<file path="config.mk">
export PLATFORM = ihp-sg13g2
export DESIGN_NAME = door_plant
export DESIGN_NICKNAME = d
export VERILOG_FILES = /design/src/rtl/door_plant.sv
export SDC_FILE = /design/constraint.sdc
export NUM_CORES = 1
export LEC_CHECK = 0
export BUFFER_PORTS_ARGS = -buffer_cell sg13g2_buf_2
export CAP_MARGIN = 20
export CORE_MARGIN = 24
export CORE_UTILIZATION = 30
export CTS_CLUSTER_SIZE = 7
export DETAILED_ROUTE_END_ITERATION = 6
export SETUP_SLACK_MARGIN = 0.15
export SYNTH_ARGS = -nofsm -noshare
export SYNTH_HDL_FRONTEND = slang
export SYNTH_SLANG_ARGS = --single-unit
</file>
<file path="constraint.sdc">
create_clock -name clk -period 3.7 [get_ports clk]
set_input_delay 0.37 -clock clk [delete_from_list [all_inputs] [get_ports clk]]
set_output_delay 0.37 -clock clk [all_outputs]
set_load 0.02 [all_outputs]
</file>
<file path="src/rtl/door_plant.sv">
`default_nettype none
// +----------------------------------------------------------------------------+
// | door_plant: behavioural door plant with motor drive, limits, stall and     |
// | conflict faults.                                                           |
// | Rev 1.0                                                                    |
// +----------------------------------------------------------------------------+
module door_plant #(
  parameter int TRAVEL   = 8,
  parameter int STEP_DIV = 2,
  parameter int STALL    = 4,
  parameter int INIT_UP  = 1
) (
  input  logic       clk,
  input  logic       rst_n,
  input  logic       motor_up,
  input  logic       motor_dn,
  input  logic       clear_fault,
  output logic       up_limit,
  output logic       dn_limit,
  output logic [7:0] position,
  output logic       moving,
  output logic       fault,
  output logic [1:0] fault_code
);

  typedef enum logic [1:0] {
    S_IDLE  = 2'd0,
    S_UP    = 2'd1,
    S_DN    = 2'd2,
    S_FAULT = 2'd3
  } state_t;

  localparam logic [7:0] TRAVEL_C   = 8'(TRAVEL);
  localparam logic [7:0] DIV_LAST_C = 8'(STEP_DIV - 1);
  localparam logic [7:0] STALL_C    = 8'(STALL);
  localparam logic       RST_UP_C   = (INIT_UP != 0);
  localparam logic [7:0] POS_RST_C  = RST_UP_C ? TRAVEL_C : 8'd0;

  localparam logic [1:0] CODE_NONE     = 2'd0;
  localparam logic [1:0] CODE_CONFLICT = 2'd1;
  localparam logic [1:0] CODE_STALL    = 2'd2;

  state_t     state_q, state_d;
  logic [7:0] presc_q, presc_d;
  logic [7:0] stall_q, stall_d;
  logic [7:0] position_q, position_d;
  logic       up_limit_q, up_limit_d;
  logic       dn_limit_q, dn_limit_d;
  logic       moving_q, moving_d;
  logic       fault_q, fault_d;
  logic [1:0] fault_code_q, fault_code_d;

  logic       conflict;
  logic       stall_hit;

  always_comb begin
    state_d      = state_q;
    presc_d      = presc_q;
    stall_d      = stall_q;
    position_d   = position_q;
    fault_code_d = fault_code_q;
    conflict     = motor_up & motor_dn;
    stall_hit    = (motor_up & up_limit_q) | (motor_dn & dn_limit_q);

    if (state_q != S_FAULT) begin
      // Saturate so a very long push against a limit can never wrap to 0.
      if (!stall_hit) begin
        stall_d = 8'd0;
      end else if (stall_q != 8'hFF) begin
        stall_d = stall_q + 8'd1;
      end

      if (conflict) begin
        state_d      = S_FAULT;
        fault_code_d = CODE_CONFLICT;
        presc_d      = 8'd0;
      end else if (stall_d >= STALL_C) begin
        state_d      = S_FAULT;
        fault_code_d = CODE_STALL;
        presc_d      = 8'd0;
      end else begin
        case (state_q)
          S_IDLE: begin
            presc_d = 8'd0;
            if (motor_up && (position_q < TRAVEL_C)) begin
              state_d = S_UP;
            end else if (motor_dn && (position_q != 8'd0)) begin
              state_d = S_DN;
            end
          end
          S_UP: begin
            if (motor_up) begin
              if (presc_q >= DIV_LAST_C) begin
                presc_d = 8'd0;
                if (position_q < TRAVEL_C) begin
                  position_d = position_q + 8'd1;
                end
                if (position_d == TRAVEL_C) begin
                  state_d = S_IDLE;
                end
              end else begin
                presc_d = presc_q + 8'd1;
              end
            end else if (motor_dn && (position_q != 8'd0)) begin
              state_d = S_DN;
              presc_d = 8'd0;
            end else begin
              state_d = S_IDLE;
              presc_d = 8'd0;
            end
          end
          S_DN: begin
            if (motor_dn) begin
              if (presc_q >= DIV_LAST_C) begin
                presc_d = 8'd0;
                if (position_q != 8'd0) begin
                  position_d = position_q - 8'd1;
                end
                if (position_d == 8'd0) begin
                  state_d = S_IDLE;
                end
              end else begin
                presc_d = presc_q + 8'd1;
              end
            end else if (motor_up && (position_q < TRAVEL_C)) begin
              state_d = S_UP;
              presc_d = 8'd0;
            end else begin
              state_d = S_IDLE;
              presc_d = 8'd0;
            end
          end
          default: begin
            state_d = S_IDLE;
            presc_d = 8'd0;
          end
        endcase
      end
    end else begin
      // Leaving FAULT needs the controller to have released both commands.
      if (clear_fault && !motor_up && !motor_dn) begin
        state_d      = S_IDLE;
        fault_code_d = CODE_NONE;
        stall_d      = 8'd0;
        presc_d      = 8'd0;
      end
    end

    up_limit_d = (position_d == TRAVEL_C);
    dn_limit_d = (position_d == 8'd0);
    moving_d   = (state_d == S_UP) || (state_d == S_DN);
    fault_d    = (state_d == S_FAULT);
  end

  always_ff @(posedge clk or negedge rst_n) begin
    if (!rst_n) begin
      state_q      <= S_IDLE;
      presc_q      <= 8'd0;
      stall_q      <= 8'd0;
      position_q   <= POS_RST_C;
      up_limit_q   <= RST_UP_C;
      dn_limit_q   <= !RST_UP_C;
      moving_q     <= 1'b0;
      fault_q      <= 1'b0;
      fault_code_q <= CODE_NONE;
    end else begin
      state_q      <= state_d;
      presc_q      <= presc_d;
      stall_q      <= stall_d;
      position_q   <= position_d;
      up_limit_q   <= up_limit_d;
      dn_limit_q   <= dn_limit_d;
      moving_q     <= moving_d;
      fault_q      <= fault_d;
      fault_code_q <= fault_code_d;
    end
  end

  assign up_limit   = up_limit_q;
  assign dn_limit   = dn_limit_q;
  assign position   = position_q;
  assign moving     = moving_q;
  assign fault      = fault_q;
  assign fault_code = fault_code_q;

endmodule
`default_nettype wire

</file>
# After elaboration in Yosys (flattened, before gate mapping)
# Cells that the tools add are included.
[op_classes] add_sub_neg=4 magnitude_cmp=3 n_eq_ne=10 n_mux=53 bitwise_logic=4 reduce_logical=13
[ops] operator="$mux 8" n=32
[ops] operator="$mux 2" n=17
[ops] operator="$pmux 8 s2" n=2
[ops] operator="$add 8x1->8 const B" n=3
[ops] operator="$eq 8x4->1 const B" n=2
[ops] operator="$logic_not 8->1" n=2
[ops] operator="$ge 8x1->1 const B" n=1
[ops] operator="$ge 8x3->1 const B" n=1
[ops] operator="$lt 8x4->1 const B" n=1
[ops] operator="$ne 8x8->1 const B" n=1
[ops] operator="$reduce_bool 8->1" n=1
[ops] operator="$sub 8x1->8 const B" n=1
[ops] operator="$eq 2x2->1 const B" n=3
[ops] operator="$pmux 2 s3" n=1
[ops] operator="$eq 2x1->1 const B" n=2
[ops] operator="$logic_and 1x1->1" n=4
[ops] operator="$and 1x1->1" n=3
[ops] operator="$ne 3x2->1 const B" n=1
[ops] operator="$logic_not 1->1" n=2
[ops] operator="$logic_not 2->1" n=1
[ops] operator="$ne 2x2->1 const B" n=1
[ops] operator="$reduce_and 2->1" n=1
[ops] operator="$reduce_bool 2->1" n=1
[ops] operator="$logic_or 1x1->1" n=1
[ops] operator="2 further kinds" n=2
[totals] reg_bits=32 in_bits=5 out_inout_bits=14 word_cells=96

# Longest topological paths before layout
# Gate-level depths: netlist of the first run.
[depth] depth_word=18 mapped_depth=10 depth_no_buf=7

# Worst setup path after synthesis of the first run
# OpenSTA, ideal clock, no wires.
[synth_path] path_kind="input to register" startpoint="input motor_up" endpoint="register dn_limit_q (netlist: dn_limit)" setup_ps=139 t_arrival_ps=1280 required_ps=3561 path_slack_ps=2280 cell_stages=8 n_path_buf=2 cell_sequence="buf_8 -> nor2b_1 -> or2_1 -> buf_2 -> a221oi_1 -> mux2_1 -> a21o_1 -> nor4_1"
[synth_between] elab_chain_len=9 elab_cells_between_ends=12 cone_classes="order compare (1); mux (7); bitwise (3); reduce/logical (1)"
[synth_rtl] item="start: declaration" line_no="15" source="input logic motor_up,"
[synth_rtl] item="$and 1x1->1" line_no="63" source="stall_hit = (motor_up & up_limit_q) | (motor_dn & dn_limit_q);"
[synth_rtl] item="$or 1x1->1" line_no="63"
[synth_rtl] item="$mux 8" line_no="67" source="if (!stall_hit) begin"
[synth_rtl] item="$mux 8" line_no="65" source="if (state_q != S_FAULT) begin"
[synth_rtl] item="$ge 8x3->1" line_no="77" source="end else if (stall_d >= STALL_C) begin"
[synth_rtl] item="$mux 8" line_no="77"
[synth_rtl] item="$mux 8 (*)" line_no="73" source="if (conflict) begin"
[synth_rtl] item="$mux 8 (*)" line_no="65"
[synth_rtl] item="$logic_not 8->1 (*)" line_no="150" source="dn_limit_d = (position_d == 8'd0);"
[synth_rtl] item="via dn_limit_d" line_no="48" source="logic dn_limit_q, dn_limit_d;"
[synth_rtl] item="end signal: assignment" line_no="162" source="dn_limit_q <= !RST_UP_C;"
[synth_rtl] item="end signal: assignment" line_no="172" source="dn_limit_q <= dn_limit_d;"
[synth_rtl] item="end: declaration" line_no="48"
# The timed path passes the listed nets; every way through them passes the cells marked *. The select of a mux whose other input is x is not followed.
# A chain may end at the register's enable or synchronous reset.

# Worst setup path in the final report of the first run
[layout_path] startpoint="register stall_q[5]" endpoint="register dn_limit_q (netlist: dn_limit)"
[layout_between] elab_chain_len=9 elab_cells_between_ends=10 cone_classes="add/sub (1); order compare (1); eq/ne (1); mux (6); reduce/logical (1)"
[layout_rtl] item="start: declaration" line_no="45" source="logic [7:0] stall_q, stall_d;"
[layout_rtl] item="start signal: assignment" line_no="169" source="stall_q <= stall_d;"
[layout_rtl] item="$add 8x1->8 / $ne 8x8->1 (equally long branches)" line_no="70, 69"
[layout_rtl] item="$mux 8 (*)" line_no="69" source="end else if (stall_q != 8'hFF) begin"
[layout_rtl] item="$mux 8 (*)" line_no="67"
[layout_rtl] item="$mux 8 (*)" line_no="65"
[layout_rtl] item="$ge 8x3->1 (*)" line_no="77"
[layout_rtl] item="$mux 8 (*)" line_no="77"
[layout_rtl] item="$mux 8 (*)" line_no="73"
[layout_rtl] item="$mux 8 (*)" line_no="65"
[layout_rtl] item="$logic_not 8->1 (*)" line_no="150"
[layout_rtl] item="via dn_limit_d" line_no="48"
# Marked as above.

==> flow_metrics.env, run 1 <==
export IMPL_cts_resized=0
export IMPL_hold_class="reg2reg"
export IMPL_crit_fanout=6
export IMPL_taps=0
export IMPL_io_buffers=18
export IMPL_critPathMaxStageDelay_ps=240
export IMPL_drt_iter0_drc=71
export IMPL_end_kind="register"
export IMPL_fin_crit_ps=1516
export IMPL_fin_nets=228
export IMPL_syn2layout_area_growth_pct=8.376
export IMPL_drive_gt1_share_pct=13.39
export IMPL_yosysWarnings=1
export IMPL_ys_types=32
export IMPL_ant_nets=0
export IMPL_netlist_area_sq_um=2859
export IMPL_rows=25
export IMPL_layout_common_cells="o21ai_1 (26), dfrbpq_1 (25), inv_1 (20), buf_2 (18), a21oi_1 (17)"
export IMPL_peakVddDrop_uv=2470
export IMPL_ys_seq_elements=25
export IMPL_post_place_ws_ps=2095
export IMPL_postCtsHoldBufs=0
export IMPL_slew_headroom_pct=86.06
export IMPL_diodes=0
export IMPL_critPathArrivalTime_ps=1570
export IMPL_grt_pass1_vias=1476
export IMPL_setup_tns_ps=0
export IMPL_synth_compound_area_share_pct=21.19
export IMPL_outcome="completed"
export IMPL_drv_slew=0
export IMPL_hold_viol=0
export IMPL_yosys_area_top_type="dfrbpq_1"
export IMPL_synthXorXnorAreaFrac_pct=0
export IMPL_tritoncts="built"
export IMPL_r2r_slack_ps=2180
export IMPL_dp_final_hpwl_mm=4.299
export IMPL_path_buf_inv=0
export IMPL_yosys_area_share_simple_pct=28.87
export IMPL_io_pins=19
export IMPL_fmax_mhz=659.5
export IMPL_die_x_microns=145.6
export IMPL_setup_violations_final=0
export IMPL_grt_pass1_wl_mm=8.956
export IMPL_via_count=1448
export IMPL_synthesis_nets=199
export IMPL_htreeDepth=2
export IMPL_max_cap_violations=0
export IMPL_tightest_slew_ps=349.4
export IMPL_cts_buffers=5
export IMPL_nFillCells=619
export IMPL_drv_fanout=0
export IMPL_yosys_mux_area_fraction_pct=0.6346
export IMPL_start_kind="register"
export IMPL_avgSynthCellArea_sq_um=14.74
export IMPL_power_density_nw_per_um2=254.0
export IMPL_overflow=0
export IMPL_p_leak_nw=389.8
export IMPL_synth_area_leaders="dfrbpq_1 (43%), o21ai_1 (8.2%), a21oi_1 (5.4%), nand2_1 (3.6%), nor2_1 (3.6%)"
export IMPL_die_area_sq_um=21210
export IMPL_synth_comb_area_leader="simple AND/OR/NAND/NOR gates"
export IMPL_wl_mm=5.483
export IMPL_start_util_pct=31.05
export IMPL_grt_max_degree=9
export IMPL_rsz0062_at_grt="false"
export IMPL_via_per_inst=6.464
export IMPL_clkSinkCount=25
export IMPL_clock_latency_ps=200
export IMPL_final_common_cell="o21ai_1"
export IMPL_first_pass_iters=4
export IMPL_track_usage_pct=3.730
export IMPL_path_class="reg2reg"
export IMPL_synthCells=194
export IMPL_crit_chain="nor4_2 > nand3_1 > a221oi_1 > mux2_1 > a21o_1 > nor4_1"
export IMPL_critPathRequiredTime_ps=3760
export IMPL_synth_top_cell_area_share_pct=42.83
export IMPL_clkTransAtPathRegs_ps=50
export IMPL_antenna_found_initial=0
export IMPL_post_drt_wl_per_cell_microns=24.48
export IMPL_cp_slowest_cell="a221oi_1"
export IMPL_finalClockSkew_ps=4.544
export IMPL_yosysSeqAreaShare_pct=42.83
export IMPL_cts_buffer_depth=2
export IMPL_core_area_sq_um=9208
export IMPL_post_route_period_util_pct=40.98
export IMPL_setup_ws_ps=2184
export IMPL_drc=0
export IMPL_cts_root_buf="buf_4"
export IMPL_postCtsSetupBuffers=0
export IMPL_crit_family="simple AND/OR/NAND/NOR gates"
export IMPL_gp_congestion=0.4875
export IMPL_die_h_microns=145.6
-- cells in the mapped netlist --
| cell type | number |
|---|---|
| a21o_1 | 7 |
| a21oi_1 | 17 |
| a221oi_1 | 5 |
| a22oi_1 | 5 |
| and2_1 | 8 |
| and3_1 | 2 |
| and4_1 | 1 |
| buf_1 | 2 |
| buf_2 | 1 |
| buf_4 | 1 |
| buf_8 | 2 |
| dfrbpq_1 | 25 |
| inv_1 | 17 |
| inv_2 | 1 |
| mux2_1 | 1 |
| nand2_1 | 14 |
| nand2b_1 | 5 |
| nand3_1 | 8 |
| nand3b_1 | 3 |
| nand4_1 | 4 |
| nor2_1 | 14 |
| nor2b_1 | 4 |
| nor3_1 | 4 |
| nor3_2 | 1 |
| nor4_1 | 4 |
| nor4_2 | 3 |
| o21ai_1 | 26 |
| or2_1 | 2 |
| or2_2 | 1 |
| or3_1 | 2 |
| or3_2 | 1 |
| or4_1 | 3 |
-- layer usage --
metal | wire (microns) | track usage [%] | up-vias
Metal1 | - | - | 773
Metal4 | 128 | 0.08556 | 0
Metal3 | 2488 | 6.114 | 32
Metal2 | 2866 | 9.048 | 643
Metal5 | 0 | 0 | -
-- layout make-up --
class / instances / area [sq um] / share of cell area [%]
clock buffer: 5 / 72.58 / 2.342
inverter: 18 / 99.79 / 3.220
clock inverter: 3 / 16.33 / 0.5269
sequential: 25 / 1225 / 39.52
multi-input combinational: 145 / 1450 / 46.78
timing repair buffer: 28 / 235.9 / 7.611
-- registers in the layout (all words and copies together), names as in the netlist --
signal / flops
fault_code: 2
stall_q: 8
dn_limit: 1
state_q: 2
moving: 1
presc_q: 1
up_limit: 1
position: 8
fault: 1
-- path summary, 6_finish.rpt --
| path | start | end | cells after the start |
|---|---|---|---|
| max in group asynchronous | rst_n | position[7]$_DFF_PN0_ | 2 |
| worst min register to register | fault_code[0]$_DFFE_PN0P_ | fault_code[0]$_DFFE_PN0P_ | 2 |
| worst max register to register | stall_q[5]$_DFFE_PN0P_ | dn_limit$_DFF_PN0_ | 6 |
| worst min-delay path | fault_code[0]$_DFFE_PN0P_ | fault_code[0]$_DFFE_PN0P_ | 2 |
| worst max-delay path | stall_q[5]$_DFFE_PN0P_ | dn_limit$_DFF_PN0_ | 6 |
| min in group asynchronous | rst_n | stall_q[4]$_DFFE_PN0P_ | 1 |
-- through the flow --
step / instance area (sq um) / total power [W] / cells / utilization, % / hold slack (ps)
2_1_floorplan: 2859 / 0.0006058 / 194 / - / 293.2
3_3_place_gp: 3010 / 0.0006820 / 216 / 32.69 / 308.0
3_5_place_dp: 3010 / 0.0006840 / 216 / 32.69 / 312.6
4_1_cts: 3099 / 0.0007948 / 224 / 33.66 / 325.9
5_1_grt: 3099 / 0.0008375 / 224 / 33.66 / 345.2
6_report: 3099 / 0.0007871 / 224 / 33.66 / 320.1
-- tightest hold or removal path, stage by stage, from the launching register on --
cell and delay (ps):
dfrbpq_1 200, nand3b_1 50, o21ai_1 40
-- kinds of logic after synthesis --
group                  Yosys count
and+or+nand+nor                 84
AOI/OAI and AO/OA               60
DFF                             25
muxes                            1
buffers and inverters           24
-- report_power, final --
group          internal, W  total, W  switching [W]
clock network    0.0000524  0.000111      0.0000584
registers         0.000432  0.000472      0.0000404
logic            0.0000761  0.000204       0.000127
total             0.000560  0.000787       0.000226
(Power assumes the default switching activity.)
==> inputs of run 2 (changes only) <==
Clock period 3.7 ns to 1.2 ns, I/O delays scaled along.
==> run 2 against run 1 <==
  * The run now ends with negative setup slack unresolved
  * First-iteration DRC count rose to 2.8 times the previous value
  * Utilization up 9.3 points
  * Routed wire length up 19%
  * Combinational power rose to 4.4 times the previous value
  * Register-to-register slack worse by 2400 ps
  * Cell area up 28%
  * Sequential power rose to 3.0 times the previous value
  * Hold slack worse by 190 ps
  * Clock-buffer cell count unchanged
  * Die area unchanged
  * Critical endpoint unchanged
==> flow_metrics.env, run 2 (synthesis gave the netlist of run 1 again) <==
export IMPL_outcome="finished with violations"
export IMPL_violations="negative setup slack"
export IMPL_via_per_inst=5.944
export IMPL_rows=25
export IMPL_post_drt_wl_per_cell_microns=21.64
export IMPL_drt_iter0_drc=197
export IMPL_p_comb_share_pct=33.5
export IMPL_io_buffers=18
export IMPL_max_cap_violations=0
export IMPL_via_count=1795
export IMPL_tritoncts="built"
export IMPL_dp_cells=270
export IMPL_wl_mm=6.535
export IMPL_power_switching_w=0.0007945
export IMPL_grt_pass1_wl_mm=10.36
export IMPL_dp_final_hpwl_mm=4.934
export IMPL_cts_buffer_depth=2
export IMPL_path_buf_inv=2
export IMPL_p_seq_share_pct=53.3
export IMPL_r2r_slack_ps=-190
export IMPL_post_place_ws_ps=-129.8
export IMPL_setup_ws_ps=-186.6
export IMPL_final_area_sq_um=3959
export IMPL_antenna_found_initial=0
export IMPL_ant_nets=0
export IMPL_die_area_sq_um=21210
export IMPL_layout_common_cells="buf_1 (63), buf_2 (35), o21ai_1 (26), inv_1 (17), dfrbpq_1 (15)"
export IMPL_fin_nets=306
export IMPL_core_area_sq_um=9208
export IMPL_drv_slew=0
export IMPL_fmax_mhz=721.2
export IMPL_crit_fanout=4
export IMPL_overflow=0
export IMPL_drc=0
export IMPL_htreeDepth=2
export IMPL_start_kind="register"
export IMPL_cts_root_buf="buf_4"
export IMPL_path_class="reg2reg"
export IMPL_drive_gt1_share_pct=29.80
export IMPL_start_util_pct=31.05
export IMPL_first_pass_iters=4
export IMPL_track_usage_pct=4.168
export IMPL_post_route_period_util_pct=115.6
export IMPL_critPathArrivalTime_ps=1460
export IMPL_grt_max_degree=9
export IMPL_p_int_w=0.001879
export IMPL_hold_viol=0
export IMPL_critPathMaxStageDelay_ps=260
export IMPL_drv_fanout=0
export IMPL_syn2layout_area_growth_pct=38.45
export IMPL_stdcell_count=302
export IMPL_pwr_share_clk_pct=13.1
export IMPL_postLayoutCoreUtil_pct=43.00
export IMPL_hold_class="in2async"
export IMPL_final_common_cell="buf_1"
export IMPL_taps=0
export IMPL_peakVddDrop_uv=5902
export IMPL_clkSinkCount=25
export IMPL_clkTransAtPathRegs_ps=50
export IMPL_crit_top_cell="buf_1"
export IMPL_finalClockSkew_ps=2.011
export IMPL_placed_area_sq_um=3485
export IMPL_nFillCells=571
export IMPL_gp_congestion=0.5001
export IMPL_end_kind="register"
export IMPL_io_pins=19
export IMPL_cp_slowest_cell="or4_1"
export IMPL_switching_share_pct=29.71
export IMPL_cts_buffers=5
export IMPL_p_leak_nw=349.6
export IMPL_grt_pass1_vias=1713
export IMPL_rsz0062_at_grt="true"
export IMPL_clock_latency_ps=200
export IMPL_slew_headroom_pct=91.23
export IMPL_crit_family="simple AND/OR/NAND/NOR gates"
export IMPL_die_h_microns=145.6
export IMPL_power_density_nw_per_um2=675.4
export IMPL_setup_violations_final=13
export IMPL_critPathRequiredTime_ps=1270
export IMPL_diodes=0
export IMPL_crit_chain="or4_1 > buf_1 > nor2_1 > o21ai_1 > a221oi_1 > buf_1 > nand3_1 > nor4_2"
export IMPL_tightest_slew_ps=219.9
export IMPL_die_x_microns=145.6
export IMPL_fin_crit_ps=1387
run 2: changes by cell type in the layout (fill, tap and decap cells not counted), moves of 4 or more:
cell,previous run,this run
buf_1,10,63
buf_8,0,6
nor2_1,14,9
a21oi_2,0,8
a21oi_1,17,9
nor2_2,0,5
nor4_1,4,0
dfrbpq_1,25,15
buf_2,18,35
dfrbpq_2,0,10
nor4_2,3,7
run 2: layout make-up:
cell class | count | area (sq um) | share of cell area, %
multi-input cells | 145 | 1577 | 39.83
flip-flops and latches | 25 | 1243 | 31.39
repair buffers | 106 | 945.3 | 23.88
inverters | 18 | 105.2 | 2.658
clock buffers | 5 | 72.58 | 1.833
clock inverters | 3 | 16.33 | 0.4125
run 2: what timing repair did:
action / in CTS / in global routing
pin swaps: 21 / 21
hold buffers: 0 / 0
setup buffers: 12 / 12
resized for setup: 19 / 28
setup endpoints to repair: 22 / 25
run 2: routing by layer:
layer	up-vias	track usage, %	share of wire, %	wire length (microns)
Metal5	-	0	0	0
Metal4	0	0	3.3	214
Metal3	45	6.098	41	2698
Metal2	816	11.17	55	3622
Metal1	934	-	-	-
run 2: worst register-to-register path, delay by kind of cell (launching register included):
family / cells / stage delay, ps
flip-flops: 1 / 190
AND/OR/NAND/NOR: 4 / 590
buffers and inverters: 2 / 200
AO/OA/AOI/OAI: 2 / 270
run 2: worst paths after layout:
kind | startpoint | endpoint | depth (start not counted)
min in group clk | motor_up | fault_code[1]$_DFFE_PN0P_ | 3
setup reg to reg | position[4]$_DFF_PN0_ | dn_limit$_DFF_PN0_ | 8
setup / recovery | position[4]$_DFF_PN0_ | dn_limit$_DFF_PN0_ | 8
hold reg to reg | fault_code[1]$_DFFE_PN0P_ | fault_code[1]$_DFFE_PN0P_ | 2
hold / removal | rst_n | position[5]$_DFF_PN0_ | 1
max in group asynchronous | rst_n | position[1]$_DFF_PN0_ | 2
run 2: power by group through the flow:
stage | Sequential, W | Combinational [W] | Clock [W]
6_report | 0.00143 | 0.000897 | 0.000351
5_1_grt | 0.00144 | 0.000999 | 0.000410
4_1_cts | 0.00142 | 0.000865 | 0.000365
3_5_place_dp | 0.00143 | 0.000823 | 0
3_3_place_gp | 0.00143 | 0.000815 | 0
2_1_floorplan | 0.00155 | 0.000350 | 0
run 2: per-stage QoR:
step           total power (W)  setup TNS, ps  hold slack (ps)
3_3_place_gp          0.002245         -453.7            299.1
4_1_cts               0.002650          -1003            122.4
2_1_floorplan         0.001899         -84.09            217.0
6_report              0.002674          -1292            126.4
5_1_grt               0.002847          -2510            118.2
3_5_place_dp          0.002258         -921.9            304.2
==> inputs of run 3 (changes only) <==
Settings changed: REMOVE_ABC_BUFFERS set to 1.
==> run 3 against run 2 <==
  * Critical path depth did not move
  * Critical endpoint unchanged
  * Sequential power hardly changed
  * Largest power group unchanged
  * Largest cell class unchanged
  * The flow still finishes with violations (negative setup slack)
  * Cell area rose by 1.9%
  * Cell count grew 3.3%
  * Fmax grew 1.4%
  * Total power increased by 3.6%
  * Worst setup slack improved by 19 ps
  * Flip-flop and latch count unchanged
  * Highest routed layer unchanged
==> flow_metrics.env, run 3 (synthesis gave the netlist of run 1 again) <==
export IMPL_outcome="finished with violations"
export IMPL_violations="negative setup slack"
export IMPL_crit_chain="or4_1 > buf_1 > nor2_1 > o21ai_1 > a221oi_1 > buf_2 > nand3_1 > nor4_2"
export IMPL_track_usage_pct=4.103
export IMPL_max_cap_violations=0
export IMPL_placed_area_sq_um=3458
export IMPL_crit_fanout=3
export IMPL_drive_gt1_share_pct=27.88
export IMPL_cts_buffers=5
export IMPL_wl_mm=6.573
export IMPL_via_count=1798
export IMPL_core_area_sq_um=9208
export IMPL_post_route_period_util_pct=114.0
export IMPL_clkSinkCount=25
export IMPL_taps=0
export IMPL_final_common_cell="buf_1"
export IMPL_fin_crit_ps=1368
export IMPL_nFillCells=600
export IMPL_cts_buffer_depth=2
export IMPL_tightest_slew_ps=230.6
export IMPL_drt_iter0_drc=94
export IMPL_diodes=0
export IMPL_hold_class="in2async"
export IMPL_fmax_mhz=730.9
export IMPL_p_total_w=0.002771
export IMPL_rsz0062_at_grt="true"
export IMPL_syn2layout_area_growth_pct=41.05
export IMPL_tritoncts="built"
export IMPL_fin_nets=316
export IMPL_hold_viol=0
export IMPL_finalClockSkew_ps=3.092
export IMPL_drc=0
export IMPL_via_per_inst=5.763
export IMPL_cp_slowest_cell="or4_1"
export IMPL_crit_family="simple AND/OR/NAND/NOR gates"
export IMPL_grt_max_degree=9
export IMPL_start_kind="register"
export IMPL_critPathArrivalTime_ps=1420
export IMPL_grt_pass1_vias=1767
export IMPL_drv_fanout=0
export IMPL_rr_worst_depth=8
export IMPL_die_x_microns=145.6
export IMPL_critPathMaxStageDelay_ps=240
export IMPL_start_util_pct=31.05
export IMPL_cts_root_buf="buf_4"
export IMPL_ant_nets=0
export IMPL_final_area_sq_um=4033
export IMPL_path_buf_inv=2
export IMPL_p_leak_nw=339.3
export IMPL_rows=25
export IMPL_die_area_sq_um=21210
export IMPL_antenna_found_initial=0
export IMPL_htreeDepth=2
export IMPL_layout_common_cells="buf_1 (71), buf_2 (36), o21ai_1 (26), dfrbpq_1 (19), inv_1 (18)"
export IMPL_end_kind="register"
export IMPL_slew_headroom_pct=90.80
export IMPL_critPathRequiredTime_ps=1250
export IMPL_peakVddDrop_uv=9641
export IMPL_dp_final_hpwl_mm=4.770
export IMPL_io_buffers=18
export IMPL_path_depth=8
export IMPL_clkTransAtPathRegs_ps=50
export IMPL_die_h_microns=145.6
export IMPL_clock_latency_ps=190
export IMPL_drv_slew=0
export IMPL_gp_congestion=0.4986
export IMPL_power_density_nw_per_um2=687.1
export IMPL_first_pass_iters=4
export IMPL_overflow=0
export IMPL_path_class="reg2reg"
export IMPL_grt_pass1_wl_mm=10.32
export IMPL_post_drt_wl_per_cell_microns=21.07
export IMPL_setup_violations_final=13
export IMPL_setup_ws_ps=-168.1
export IMPL_io_pins=19
-- run 3: layer usage --
metal	share of wire (%)	global-route usage [%]	wire length, microns	vias to the layer above
Metal1	-	-	-	947
Metal2	53	9.711	3458	817
Metal3	46	6.986	2998	34
Metal4	1.8	0	116	0
Metal5	0	0	0	-
-- run 3: final timing paths --
kind | slack (ps) | to | startpoint
max | -170 | dn_limit$_DFF_PN0_ | position[7]$_DFF_PN0_
min | 170 | position[6]$_DFF_PN0_ | rst_n
max reg2reg | -170 | dn_limit$_DFF_PN0_ | position[7]$_DFF_PN0_
min reg2reg | 310 | fault_code[0]$_DFFE_PN0P_ | fault_code[0]$_DFFE_PN0P_
max in group asynchronous | 730 | state_q[0]$_DFF_PN0_ | rst_n
min in group clk | 230 | fault_code[1]$_DFFE_PN0P_ | motor_up
-- run 3: area by class of cell --
type                            count  area (sq um)  area share, %
Clock buffer                        5         72.58          1.799
Clock inverter                      3         16.33         0.4049
Multi-Input combinational cell    145          1575          39.05
Inverter                           18         107.1          2.654
Timing Repair Buffer              116          1027          25.46
Sequential cell                    25          1236          30.63
-- run 3: worst reg2reg max path: stages, from the launching register on --
cell,delay [ps]
dfrbpq_2,200
or4_1,240
buf_1,80
nor2_1,70
o21ai_1,90
a221oi_1,150
buf_2,130
nand3_1,110
nor4_2,160
-- run 3: timing repair --
action                     in CTS  in global routing
pin swaps                      25                 27
cloned                          0                  0
hold buffers                    0                  0
setup endpoints to repair      25                 25
resized for setup              30                 24
setup buffers                  19                 12
-- run 3: report_power, final --
part	internal, W	switching, W	total (W)
sequential	0.00134	0.0000812	0.00142
clock	0.000161	0.000178	0.000339
combinational	0.000450	0.000560	0.00101
-- run 3: stage by stage --
step	utilization (%)	setup slack (ps)	cells	hold WS (ps)	setup TNS [ps]
global placement	37.56	-89.58	273	301.0	-469.4
floorplan	-	-123.4	188	202.6	-214.5
global route	43.80	-254.1	312	160.5	-2254
CTS	41.56	-131.1	300	166.0	-843.7
finish	43.80	-168.1	312	166.1	-1228
detailed placement	37.56	-126.7	273	299.1	-783.0
